### config.mk
export PLATFORM = ihp-sg13g2
export DESIGN_NAME = disp_value_loader
export DESIGN_NICKNAME = d
export VERILOG_FILES = /design/src/rtl/disp_value_loader.sv
export SDC_FILE = /design/constraint.sdc
export NUM_CORES = 1
export LEC_CHECK = 0
export ABC_AREA = 1
export BUFFER_PORTS_ARGS = -buffer_cell sg13g2_buf_2
export CAP_MARGIN = 20
export CORE_MARGIN = 20
export CORE_UTILIZATION = 60
export CTS_CLUSTER_DIAMETER = 200
export DETAILED_ROUTE_END_ITERATION = 8
export HOLD_SLACK_MARGIN = 0.05
export PLACE_DENSITY = 0.82
export SLEW_MARGIN = 20
export SYNTH_ARGS = -nofsm -noshare
export SYNTH_HDL_FRONTEND = slang
export SYNTH_SLANG_ARGS = --single-unit
### constraint.sdc
create_clock -name clk -period 1.9 [get_ports clk]
set_clock_uncertainty 0.05 [all_clocks]
set_input_delay 0.095 -clock clk [delete_from_list [all_inputs] [get_ports clk]]
set_output_delay 0.095 -clock clk [all_outputs]
set_load 0.05 [all_outputs]
### src/rtl/disp_value_loader.sv
// Binary-to-BCD loader for the 8-digit seven-segment controller: serial double-dabble, then one digit write per clock.
// Optional `DISP_HEX_MODE_EN adds a hex_mode input that skips conversion and writes the raw nibbles of value.
module disp_value_loader #(
  parameter int DIGITS = 8,
  parameter int IN_W   = 27
) (
  input  logic                      clk,
  input  logic                      reset,
  input  logic                      start,
  input  logic [IN_W-1:0]           value,
`ifdef DISP_HEX_MODE_EN
  input  logic                      hex_mode,
`endif
  output logic                      busy,
  output logic                      done,
  output logic                      ovf,
  output logic                      write,
  output logic [3:0]                num,
  output logic [$clog2(DIGITS)-1:0] sel
);

  localparam int SEL_W = $clog2(DIGITS);
  localparam int BCD_W = 4 * DIGITS;
  localparam int CNT_W = $clog2(IN_W);
  localparam logic [63:0]      MAX_VAL  = 64'(10 ** DIGITS) - 64'd1;
  localparam logic [BCD_W-1:0] NINES    = {DIGITS{4'h9}};
  localparam logic [SEL_W-1:0] SEL_LAST = SEL_W'(DIGITS - 1);

  typedef enum logic [1:0] {IDLE, CONVERT, WRITE, DONE} state_t;

  state_t             state, state_nxt;
  logic [IN_W-1:0]    bin;
  logic [BCD_W-1:0]   bcd;
  logic [CNT_W-1:0]   bit_cnt;
  logic               hex_go;
  logic [BCD_W-1:0]   bcd_adj;
  logic [BCD_W+IN_W-1:0] dd_next;
  logic [BCD_W-1:0]   bcd_shift;
  logic [BCD_W-1:0]   bcd_final;

`ifdef DISP_HEX_MODE_EN
  assign hex_go = hex_mode;
`else
  assign hex_go = 1'b0;
`endif

  // Double-dabble step: bias nibbles >= 5 by 3, then shift {bcd,bin} left one place.
  always_comb begin
    bcd_adj = bcd;
    for (int i = 0; i < DIGITS; i++) begin
      if (bcd[4*i +: 4] >= 4'd5) bcd_adj[4*i +: 4] = bcd[4*i +: 4] + 4'd3;
    end
  end

  assign dd_next   = {bcd_adj, bin} << 1;
  assign bcd_shift = dd_next[BCD_W+IN_W-1:IN_W];
  assign bcd_final = ovf ? NINES : bcd_shift;

  always_ff @(posedge clk or negedge reset) begin
    if (!reset) state <= IDLE;
    else        state <= state_nxt;
  end

  always_comb begin
    state_nxt = state;
    case (state)
      IDLE:    if (start) state_nxt = hex_go ? WRITE : CONVERT;
      CONVERT: if (bit_cnt == '0) state_nxt = WRITE;
      WRITE:   if (sel == SEL_LAST) state_nxt = DONE;
      DONE:    state_nxt = IDLE;
      default: state_nxt = IDLE;
    endcase
  end

  always_comb begin
    busy  = 1'b0;
    write = 1'b0;
    done  = 1'b0;
    case (state)
      CONVERT: busy = 1'b1;
      WRITE:   begin busy = 1'b1; write = 1'b1; end
      DONE:    begin busy = 1'b1; done  = 1'b1; end
      default: ;
    endcase
  end

  // bcd doubles as the output shifter during WRITE: num always takes the next low nibble.
  always_ff @(posedge clk or negedge reset) begin
    if (!reset) begin
      bin     <= '0;
      bcd     <= '0;
      bit_cnt <= '0;
      ovf     <= 1'b0;
      num     <= '0;
      sel     <= '0;
    end else begin
      case (state)
        IDLE: begin
          if (start) begin
            if (hex_go) begin
              ovf <= 1'b0;
              num <= value[3:0];
              bcd <= BCD_W'(value) >> 4;
              sel <= '0;
            end else begin
              ovf     <= (64'(value) > MAX_VAL);
              bin     <= value;
              bcd     <= '0;
              bit_cnt <= CNT_W'(IN_W - 1);
            end
          end
        end
        CONVERT: begin
          bit_cnt <= bit_cnt - 1'b1;
          bin     <= dd_next[IN_W-1:0];
          if (bit_cnt == '0) begin
            num <= bcd_final[3:0];
            bcd <= bcd_final >> 4;
            sel <= '0;
          end else begin
            bcd <= bcd_shift;
          end
        end
        WRITE: begin
          if (sel != SEL_LAST) begin
            sel <= sel + 1'b1;
            num <= bcd[3:0];
            bcd <= bcd >> 4;
          end
        end
        default: ;
      endcase
    end
  end

endmodule

==> results.env, run 1 <==
ANTENNA_LEFT=0
CTS_ROOT_BUF='sg13g2_buf_4'
TIMING.CRITICAL_PATH.FROM_TYPE='flop'
MIN_PATH_TYPE='flop to flop'
WHS_PATH_DEPTH=2
POWER_DENSITY_nW_PER_UM2=775
CORE_UM2=12500
FIRST_GLOBAL_VIAS=4425
N_ANTENNA_CELL=0
CELL_TYPE_WITH_THE_HIGHEST_AGGREGATE_AREA_IN_THE_NETLIST='sg13g2_dfrbpq_1'
FIN_SETUP_TNS_PS=0
WORSTREG2REGSTART='state[0]$_DFFE_PN0P_'
CP.BUFFERS_INVERTERS=6
PINS_OVER_THEIR_FANOUT_LIMIT=1
MAPPEDNETLISTNETS=636
GLOBAL_ROUTE.PEAK_USAGE_LAYER='Metal2'
TIMING.CRITICAL_PATH.MODE_CELL='sg13g2_buf_1'
TIMING.REG2REG.SETUP_SLACK_PS=160
ROUTE.DETAILED.VIAS_PER_INST=6.22
FMAX_MHz=575
CRITICALPATHCATEGORY='flop to flop'
YOSYSUNIQUECELLTYPES=23
FINALWORSTPATHREQUIREDPERIOD_PS=1740
REPORT.FINAL.HOLD_VIOL_COUNT=0
VIOLATED_CHECKS='fanout limit'
LAYOUT.NETS=752
LEAKAGE_POWER_nW=260
SYNTH_FF_TYPE='sg13g2_dfrbpq_1'
GRT_START_MAX_NET_PINS=17
POST_SYNTH_MOST_FREQUENT_CELLS='sg13g2_nand2_1 (184), sg13g2_dfrbpq_1 (74), sg13g2_o21ai_1 (74), sg13g2_a21oi_1 (65), sg13g2_nor2_1 (60)'
DRC_ERRORS=0
PATH_DEPTH=9
GLOBAL_ROUTE.USAGE.METAL4_PCT=0.211
TIMING.REG2REG.WORST_PATH_DEPTH=9
SETUP_VIOLATIONS=0
FIRSTDRTPASSITERS=4
WORSTSKEWPAIRLATENCY_PS=340
UTILIZATION_AFTER_LAYOUT_PCT=74.7
CRIT_FAMILY='buffers and inverters'
GRT_SETUP_UNREPAIRED='no'
WORST_SLEW_MARGIN_REL_PCT=85.6
CP-END-KIND='flop'
MAX-CAP-VIOLATIONS=0
SYNTH-WARNING-COUNT=1
POST_ROUTE_CELLS_DRIVE_ABOVE_1_SHARE_PCT=9.64
CHIPWIDTH_UM=155
CTS.SINKS=74
DRT_ITER0_DRC=296
AREA_DELTA_SYNTH_FINAL_PCT=18.4
TIMING.FINAL.CRIT_SHARE_PCT=91.5
GLOBALROUTE.TOTALOVERFLOW=0
MAX_FANOUT_ON_CRITICAL_PATH=8
IO_BUFFERS=40
FINAL_DESIGN_AREA_NO_FILL_UM2=9360
MIN_DELAY_WORST_ENDPOINT='bin[2]$_DFFE_PN0P_'
TRITONCTS_BUFFER_COUNT=17
HTREE_LEVELS=4
CP_DATA_REQUIRED_TIME_PS=2070
CRITPATHMAXSTAGEDELAY_PS=390
GRT_FIRST_PASS_WIRELENGTH_UM=27400
FP.DIEAREA_UM2=23900
RUN_STATUS='complete, but fails checks'
HIGHEST_DELAY_CELL_ALONG_THE_CRITICAL_PATH='sg13g2_dlygate4sd3_1'
GRT_USE_TOTAL_PCT=9.75
FINAL_MAX_SLEW_VIOL_COUNT=0
DIE_Y_UM=155
ANTENNA_FOUND_INITIAL=0
SYN-INSTANCE-COUNT=606
POST-DP-HPWL_UM=11700
USE_METAL3_PCT=14.9
TIMING.CRITICAL_PATH.CELLS='inv_2, nor2_2, inv_2, buf_1, buf_1, buf_1, nor2_1, o21ai_1, dlygate4sd3_1'
DETAILED_PLACE.AREA_UM2=8420
IRDROPWORSTVDD_mV=10.3
YOSYSMOSTFREQUENTCELL='sg13g2_nand2_1'
YS_FF_LATCH=74
WORST_PIN_SLEW_PS=361
WIRE_PER_INST_UM=23.0
NETLIST.AREA_LEADER.SHARE_PCT=45.9
SYNTH_AREA_PER_CELL_UM2=13.0
GRT_USE_METAL2_PCT=25.2
CLOCKBUFFERDEPTH=2
SYNTH.CELL_AREA_UM2=7900
POSTROUTEWIRELENGTH_UM=16700
VIAS=4518
POST_SYNTH_MAIN_AREA_CONTRIBUTORS='sg13g2_dfrbpq_1 (46%), sg13g2_nand2_1 (17%), sg13g2_o21ai_1 (8.5%)'
N_TAP_CELL=0
ARRIVAL_TIME_OF_THE_WORST_SETUP_PATH_PS=1910
TIMING.RR.END='bin[8]$_DFFE_PN0P_'
SYNTH_SEQ_AREA_SHARE_PCT=45.9
MIN_FROM='bin[2]$_DFFE_PN0P_'
IO_PINS=41
PLACEMENT_ROW_COUNT=29
TRITONCTS_CLOCK_TREE='done'
CLK_TRANSITION_REPORTED_PATHS_PS=30
INITIAL_CORE_UTIL_PCT=63.1
WEIGHTED_CONGESTION_REPORTED_AT_THE_END_OF_ROUTABILITY_DRIVEN_PLACEMENT=0.503
[worst max-delay path by stage]
stage                               end                    from
CTS                  bin[8]$_DFFE_PN0P_    state[0]$_DFFE_PN0P_
floorplan            bcd[0]$_DFFE_PN0P_      sel[0]$_DFFE_PN0P_
global route         bin[8]$_DFFE_PN0P_    state[0]$_DFFE_PN0P_
detailed placement  bcd[27]$_DFFE_PN0P_    state[0]$_DFFE_PN0P_
global placement    bcd[25]$_DFFE_PN0P_  bit_cnt[0]$_DFFE_PN0P_
finish               bin[8]$_DFFE_PN0P_    state[0]$_DFFE_PN0P_
[per-stage QoR]
step | hold WS [ps] | power, W | worst slack (ps) | instances
finish | 242 | 0.00725 | 161 | 726
global route | 254 | 0.00769 | 54.6 | 726
CTS | 244 | 0.00716 | 202 | 726
detailed placement | 224 | 0.00601 | 431 | 672
global placement | 227 | 0.00590 | 482 | 672
floorplan | 142 | 0.00532 | 711 | 606
[tightest hold or removal path: stages, from the launching register on]
cell	delay (ps)
sg13g2_dfrbpq_1	180
sg13g2_nand2_1	40
sg13g2_o21ai_1	40
[cell families (layout without fill, tap and decap cells)]
family	after synthesis	after routing	share of synthesized area, %
compound gates	156	156	18.3
mux	1	1	0.230
flops	74	74	45.9
xor+xnor	7	7	1.29
simple gates	282	282	27.2
buf+inv	86	206	7.10
[final cells by class]
type / instances / area (um^2)
Clock buffer: 17 / 392
Clock inverter: 6 / 32.7
Fill cell: 566 / 3170
Inverter: 56 / 308
Multi-Input combinational cell: 446 / 3710
Sequential cell: 74 / 3630
Timing Repair Buffer: 127 / 1280
[power by group]
group	switching (W)	internal [W]
logic	0.00166	0.000968
registers	0.000376	0.00316
clock network	0.000432	0.000644
total	0.00247	0.00478
[cell usage in the layout, fill, tap and decap left out]
cell type             netlist  layout
sg13g2_nor3_2               2       2
sg13g2_nor2_1              60      60
sg13g2_mux2_1               1       1
sg13g2_inv_1               55      60
sg13g2_a21oi_1             65      65
sg13g2_inv_2                1       2
sg13g2_nor4_1               1       1
sg13g2_nand4_1              2       2
sg13g2_nand2b_1             2       2
sg13g2_nand2_2              1       1
sg13g2_nor2b_1              5       5
sg13g2_a22oi_1             17      17
sg13g2_nor3_1               1       1
sg13g2_dlygate4sd3_1        0      31
sg13g2_nand3_1             19      19
sg13g2_buf_4                3       1
sg13g2_o21ai_1             74      74
sg13g2_nor2_2               4       4
sg13g2_nand2_1            184     184
sg13g2_buf_2                8      44
sg13g2_buf_8                0      16
sg13g2_and3_1               1       1
sg13g2_buf_1               19      52
sg13g2_dfrbpq_1            74      74
sg13g2_xnor2_1              7       7
[registers in the layout (all words and copies together), names as in the netlist]
name / count
bcd: 32
bin: 27
bit_cnt: 5
num: 4
ovf: 1
sel: 3
state: 2
[routing by layer]
layer	wire length [um]	vias up
Metal1	-	2257
Metal2	8550	2080
Metal3	7290	181
Metal4	871	0
Metal5	0	-
[repair_timing]
action	CTS	global route
endpoints found under the setup margin	0	1
endpoints found under the hold margin	33	0
setup buffers	0	0
gates resized for setup	0	2
hold buffers	31	0
Power figures use the tool's default switching activity.
==> run 2, diff against run 1 <==
--- a/config.mk
+++ b/config.mk
@@ -9,11 +9,11 @@
 export BUFFER_PORTS_ARGS = -buffer_cell sg13g2_buf_2
 export CAP_MARGIN = 20
 export CORE_MARGIN = 20
-export CORE_UTILIZATION = 60
+export CORE_UTILIZATION = 25
 export CTS_CLUSTER_DIAMETER = 200
 export DETAILED_ROUTE_END_ITERATION = 8
 export HOLD_SLACK_MARGIN = 0.05
-export PLACE_DENSITY = 0.82
+export PLACE_DENSITY = 0.42
 export SLEW_MARGIN = 20
 export SYNTH_ARGS = -nofsm -noshare
 export SYNTH_HDL_FRONTEND = slang
==> results.env, run 2 (same netlist as run 1, synthesis figures left out) <==
RUN_STATUS='complete, but fails checks'
WIRE_PER_INST_UM=23.7
FMAX_MHz=646
CLK_TRANSITION_REPORTED_PATHS_PS=30
MIN_HOLD_SLACK_PS=62.4
GRT_USE_TOTAL_PCT=5.01
CRITPATHCAPTURE='ovf$_DFFE_PN0P_'
HTREE_LEVELS=4
TRITONCTS_CLOCK_TREE='done'
LEAKAGE_POWER_nW=1370
CTS_ROOT_BUF='sg13g2_buf_8'
ROUTE.DETAILED.VIAS_PER_INST=5.75
DRT_ITER0_DRC=187
LAYOUT.FILLER_CELLS=2096
VIAS=4194
LARGEST_REG_FLOPS=32
DIE_Y_UM=218
FIRST_GLOBAL_VIAS=4575
PINS_OVER_THEIR_FANOUT_LIMIT=1
N_ANTENNA_CELL=0
DRC_ERRORS=0
CP-END-KIND='flop'
AREA_USED_BY_MULTI_INPUT_COMBINATIONAL_LOGIC_UM2=3710
ANTENNA_LEFT=0
VIOLATED_CHECKS='fanout limit'
WORSTREG2REGSTART='state[0]$_DFFE_PN0P_'
POST-DP-HPWL_UM=13400
INITIAL_CORE_UTIL_PCT=25.6
FIRSTDRTPASSITERS=4
CRIT_PATH_START='state[0]$_DFFE_PN0P_'
AREA.SEQUENTIAL_UM2=3630
IRDROPWORSTVDD_mV=17.1
TIMING.RR.END='ovf$_DFFE_PN0P_'
TIMING.FINAL.CRIT_SHARE_PCT=81.5
CRITICALPATHCATEGORY='flop to flop'
POSTROUTEWIRELENGTH_UM=17300
FP.DIEAREA_UM2=47400
POST_ROUTE_CELLS_DRIVE_ABOVE_1_SHARE_PCT=9.19
WORST_PIN_SLEW_PS=260
FINALWORSTPATHREQUIREDPERIOD_PS=1550
IO_PINS=41
POWER_W=0.00791
COUNT_OF_CELLS_RESIZED_BY_POST_CTS_REPAIR=0
TRITONCTS_BUFFER_COUNT=17
GLOBALROUTE.TOTALOVERFLOW=0
WEIGHTED_CONGESTION_REPORTED_AT_THE_END_OF_ROUTABILITY_DRIVEN_PLACEMENT=0.526
FIN_SETUP_TNS_PS=0
REPORT.FINAL.HOLD_VIOL_COUNT=0
ARRIVAL_TIME_OF_THE_WORST_SETUP_PATH_PS=1680
MAX-CAP-VIOLATIONS=0
CLOCKBUFFERDEPTH=2
GRT_START_MAX_NET_PINS=17
LAYOUT.NETS=755
N_TAP_CELL=0
WHS_PATH_DEPTH=5
CORE_UM2=30900
AREA_DELTA_SYNTH_FINAL_PCT=22.9
SETUP_VIOLATIONS=0
POWER_DENSITY_nW_PER_UM2=815
PLACEMENT_ROW_COUNT=46
LARGEST_REGISTERS='bcd (32), bin (27), bit_cnt (5)'
TOP_LIBRARY_CELLS_BY_USAGE_IN_THE_LAYOUT_FILL_AND_TAPS_ASIDE='sg13g2_nand2_1 (184), sg13g2_o21ai_1 (74), sg13g2_dfrbpq_1 (74)'
GRT_SETUP_UNREPAIRED='no'
GRT_FIRST_PASS_WIRELENGTH_UM=27800
TIMING.CRITICAL_PATH.FROM_TYPE='flop'
CP_DATA_REQUIRED_TIME_PS=2030
MIN_PATH_TYPE='primary input to flop'
IO_BUFFERS=40
FINAL_COMMON_CELL='sg13g2_nand2_1'
WORST_SLEW_MARGIN_REL_PCT=89.6
CTS.SINKS=74
ANTENNA_FOUND_INITIAL=0
MAX_FANOUT_ON_CRITICAL_PATH=8
TIMING.REG2REG.WORST_PATH_DEPTH=9
CHIPWIDTH_UM=218
FINAL_MAX_SLEW_VIOL_COUNT=0
TOP_REGISTER='bcd'
UTILIZATION_AFTER_LAYOUT_PCT=31.4
TIMING.REG2REG.SETUP_SLACK_PS=350
WORSTSKEWPAIRLATENCY_PS=290
-- run 2: cell type report --
cell class	instances	area share (%)
clock buffers	17	7.72
multi-input cells	446	38.2
clock inverters	6	0.336
repair buffers	130	13.2
inverters	56	3.16
flip-flops and latches	74	37.3
-- run 2: worst max-delay path: stages (launching register included) --
cell                  delay (ps)
sg13g2_dfrbpq_1              190
sg13g2_inv_2                  60
sg13g2_nor2_2                 60
sg13g2_inv_1                 150
sg13g2_buf_2                 180
sg13g2_nand2_1               180
sg13g2_nor2_1                 90
sg13g2_nand2_1                60
sg13g2_dlygate4sd3_1         380
sg13g2_nand2_1                30
-- run 2: metrics by stage --
step / std cells / instance area, um^2 / setup slack (ps)
6_report: 729 / 9710 / 352
3_5_place_dp: 677 / 8460 / 494
2_1_floorplan: 606 / 7900 / 711
4_1_cts: 729 / 9710 / 303
3_3_place_gp: 677 / 8460 / 513
5_1_grt: 729 / 9710 / 193
-- run 2: how the worst min path moves through the flow --
stage | startpoint | end | slack, ps
finish | value[25] | bin[25]$_DFFE_PN0P_ | 60
global placement | bin[1]$_DFFE_PN0P_ | bin[1]$_DFFE_PN0P_ | 230
floorplan | reset | bcd[0]$_DFFE_PN0P_ | 140
CTS | value[25] | bin[25]$_DFFE_PN0P_ | 60
global route | value[25] | bin[25]$_DFFE_PN0P_ | 90
detailed placement | bin[4]$_DFFE_PN0P_ | bin[4]$_DFFE_PN0P_ | 230
-- run 2: report_power, final --
| group | switching (W) | internal, W |
|---|---|---|
| Combinational | 0.00162 | 0.000951 |
| Sequential | 0.000357 | 0.00317 |
| Clock | 0.000545 | 0.00127 |
-- run 2: metal layers --
layer   vias to the layer above  part of all wire [%]  wire length [um]  track usage, %
Metal5                        -                     0                 0               0
Metal4                        0                   2.1               358           0.102
Metal3                       51                    47              8100            8.67
Metal2                     1874                    51              8790            11.6
Metal1                     2269                     -                 -               -
-- run 2: what timing repair did --
item                      in CTS  in global routing
hold buffers                  29                  0
setup buffers                  0                  0
hold endpoints to repair      31                  0
==> run 3, diff against run 2 <==
--- a/config.mk
+++ b/config.mk
@@ -13,7 +13,7 @@
 export CTS_CLUSTER_DIAMETER = 200
 export DETAILED_ROUTE_END_ITERATION = 8
 export HOLD_SLACK_MARGIN = 0.05
-export PLACE_DENSITY = 0.42
+export PLACE_DENSITY = 0.44
 export SLEW_MARGIN = 20
 export SYNTH_ARGS = -nofsm -noshare
 export SYNTH_HDL_FRONTEND = slang
==> constraint.sdc (replaced) <==
create_clock -name clk -period 1.4 [get_ports clk]
set_clock_uncertainty 0.05 [all_clocks]
set_input_delay 0.07 -clock clk [delete_from_list [all_inputs] [get_ports clk]]
set_output_delay 0.07 -clock clk [all_outputs]
set_load 0.05 [all_outputs]
==> results.env, run 3 (same netlist as run 1, synthesis figures left out) <==
LARGEST_REG_FLOPS=32
FINAL_MAX_SLEW_VIOL_COUNT=0
IRDROPWORSTVDD_mV=42.6
WORSTSKEWPAIRLATENCY_PS=300
GRT_START_MAX_NET_PINS=17
HIGHEST_DELAY_CELL_ALONG_THE_CRITICAL_PATH='sg13g2_dfrbpq_1'
ROUTE.DETAILED.VIAS_PER_INST=5.79
CP_DATA_REQUIRED_TIME_PS=1530
ROUTE.METAL3.WL_UM=7990
FMAX_MHz=783
CLOCKBUFFERDEPTH=2
GRT_USE_TOTAL_PCT=5.09
TIMING.FINAL.CRIT_SHARE_PCT=91.2
CRITICALPATHCATEGORY='flop to flop'
N_ANTENNA_CELL=0
GRT_FIRST_PASS_WIRELENGTH_UM=28200
DRC_ERRORS=0
IO_BUFFERS=40
IO_PINS=41
TOP_REGISTER='bcd'
LEAKAGE_POWER_nW=1360
CLK_TRANSITION_REPORTED_PATHS_PS=30
WIRELENGTH_METAL2_UM=9280
POSTROUTEWIRELENGTH_UM=17500
LAYOUT.NETS=767
ARRIVAL_TIME_OF_THE_WORST_SETUP_PATH_PS=1410
MIN_PATH_TYPE='flop to flop'
WEIGHTED_CONGESTION_REPORTED_AT_THE_END_OF_ROUTABILITY_DRIVEN_PLACEMENT=0.514
CHIPWIDTH_UM=218
GRT_SETUP_UNREPAIRED='no'
SETUP_VIOLATIONS=0
POST_ROUTE_CELLS_DRIVE_ABOVE_1_SHARE_PCT=12.1
POWER_W=0.0108
VIAS=4292
FINAL_COMMON_CELL='sg13g2_nand2_1'
TIMING.CRITICAL_PATH.CELLS='nor2_2, nand2b_1, nor3_2, nand2b_1, nor2_2, buf_2, nand2_1, nand2_1, nor2b_1, nor2_1'
TOP_LIBRARY_CELLS_BY_USAGE_IN_THE_LAYOUT_FILL_AND_TAPS_ASIDE='sg13g2_nand2_1 (184), sg13g2_o21ai_1 (74), sg13g2_dfrbpq_1 (74)'
ANTENNA_FOUND_INITIAL=0
POST-DP-HPWL_UM=13500
REPORT.FINAL.HOLD_VIOL_COUNT=0
FIRSTDRTPASSITERS=4
CTS.SINKS=74
INITIAL_CORE_UTIL_PCT=25.6
GLOBALROUTE.TOTALOVERFLOW=0
METAL4_WIRELENGTH_UM=206
WORST_PIN_SLEW_PS=255
ANTENNA_LEFT=0
AREA_DELTA_SYNTH_FINAL_PCT=25.0
PLACEMENT_ROW_COUNT=46
FIRST_GLOBAL_VIAS=4454
FIN_SETUP_TNS_PS=0
TRITONCTS_BUFFER_COUNT=17
TRITONCTS_CLOCK_TREE='done'
CTS_ROOT_BUF='sg13g2_buf_8'
FINALWORSTPATHREQUIREDPERIOD_PS=1280
FP.DIEAREA_UM2=47400
WORST_SLEW_MARGIN_REL_PCT=89.8
CORE_UM2=30900
TIMING.REG2REG.SETUP_SLACK_PS=120
MAX_FANOUT_ON_CRITICAL_PATH=5
MAX-CAP-VIOLATIONS=0
DRT_ITER0_DRC=226
WIRE_PER_INST_UM=23.6
VIOLATED_CHECKS='fanout limit'
POWER_DENSITY_nW_PER_UM2=1100
PINS_OVER_THEIR_FANOUT_LIMIT=1
CP-END-KIND='flop'
DIE_Y_UM=218
N_TAP_CELL=0
RUN_STATUS='complete, but fails checks'
LARGEST_REGISTERS='bcd (32), bin (27), bit_cnt (5)'
CRITPATHMAXSTAGEDELAY_PS=220
HTREE_LEVELS=4
TIMING.CRITICAL_PATH.FROM_TYPE='flop'
UTILIZATION_AFTER_LAYOUT_PCT=32.0
run 3: layout make-up:
class / instances / area (um^2)
fillers: 2093 / 21000
flip-flops and latches: 74 / 3630
clock inverters: 6 / 32.7
repair buffers: 142 / 1440
multi-input cells: 446 / 3710
inverters: 56 / 308
clock buffers: 17 / 749
run 3: metrics by stage:
step | worst slack (ps) | hold WS [ps] | area, um^2 | std cells
floorplan | 211 | 117 | 7900 | 606
global placement | 113 | 208 | 8570 | 685
detailed placement | 71.2 | 220 | 8580 | 686
CTS | 43.2 | 239 | 9840 | 738
global route | 4.10 | 252 | 9870 | 741
finish | 123 | 238 | 9870 | 741
run 3: path summary, 6_finish.rpt:
kind | start | end | cells after the start
min in group asynchronous | reset | bcd[10]$_DFFE_PN0P_ | 2
worst min-delay path | bin[19]$_DFFE_PN0P_ | bin[19]$_DFFE_PN0P_ | 2
worst max-delay path | bit_cnt[0]$_DFFE_PN0P_ | bcd[2]$_DFFE_PN0P_ | 10
worst min register to register | bin[19]$_DFFE_PN0P_ | bin[19]$_DFFE_PN0P_ | 2
max in group asynchronous | reset | bin[25]$_DFFE_PN0P_ | 5
worst max register to register | bit_cnt[0]$_DFFE_PN0P_ | bcd[2]$_DFFE_PN0P_ | 10
run 3: layer usage:
| layer | global-route usage (%) | share of wire, % |
|---|---|---|
| Metal2 | 12.5 | 53 |
| Metal3 | 8.36 | 46 |
| Metal4 | 0 | 1.2 |
| Metal5 | 0 | 0 |
run 3: what timing repair did:
item                                   in CTS  in global routing
setup endpoints to repair                   1                 15
resized for setup                           2                  5
pin swaps                                   0                  1
cloned                                      0                  0
endpoints found under the hold margin      29                  0
setup buffers                               0                  3
hold buffers                               29                  0
run 3: critical path: cells and delay by family, from the launching register on:
kind	cells	cell delay, ps
and+or+nand+nor	9	760
DFF	1	220
buffers and inverters	1	120
run 3: power breakdown:
group,switching [W],internal (W)
sequential,0.000474,0.00430
clock,0.000734,0.00172
combinational,0.00223,0.00136
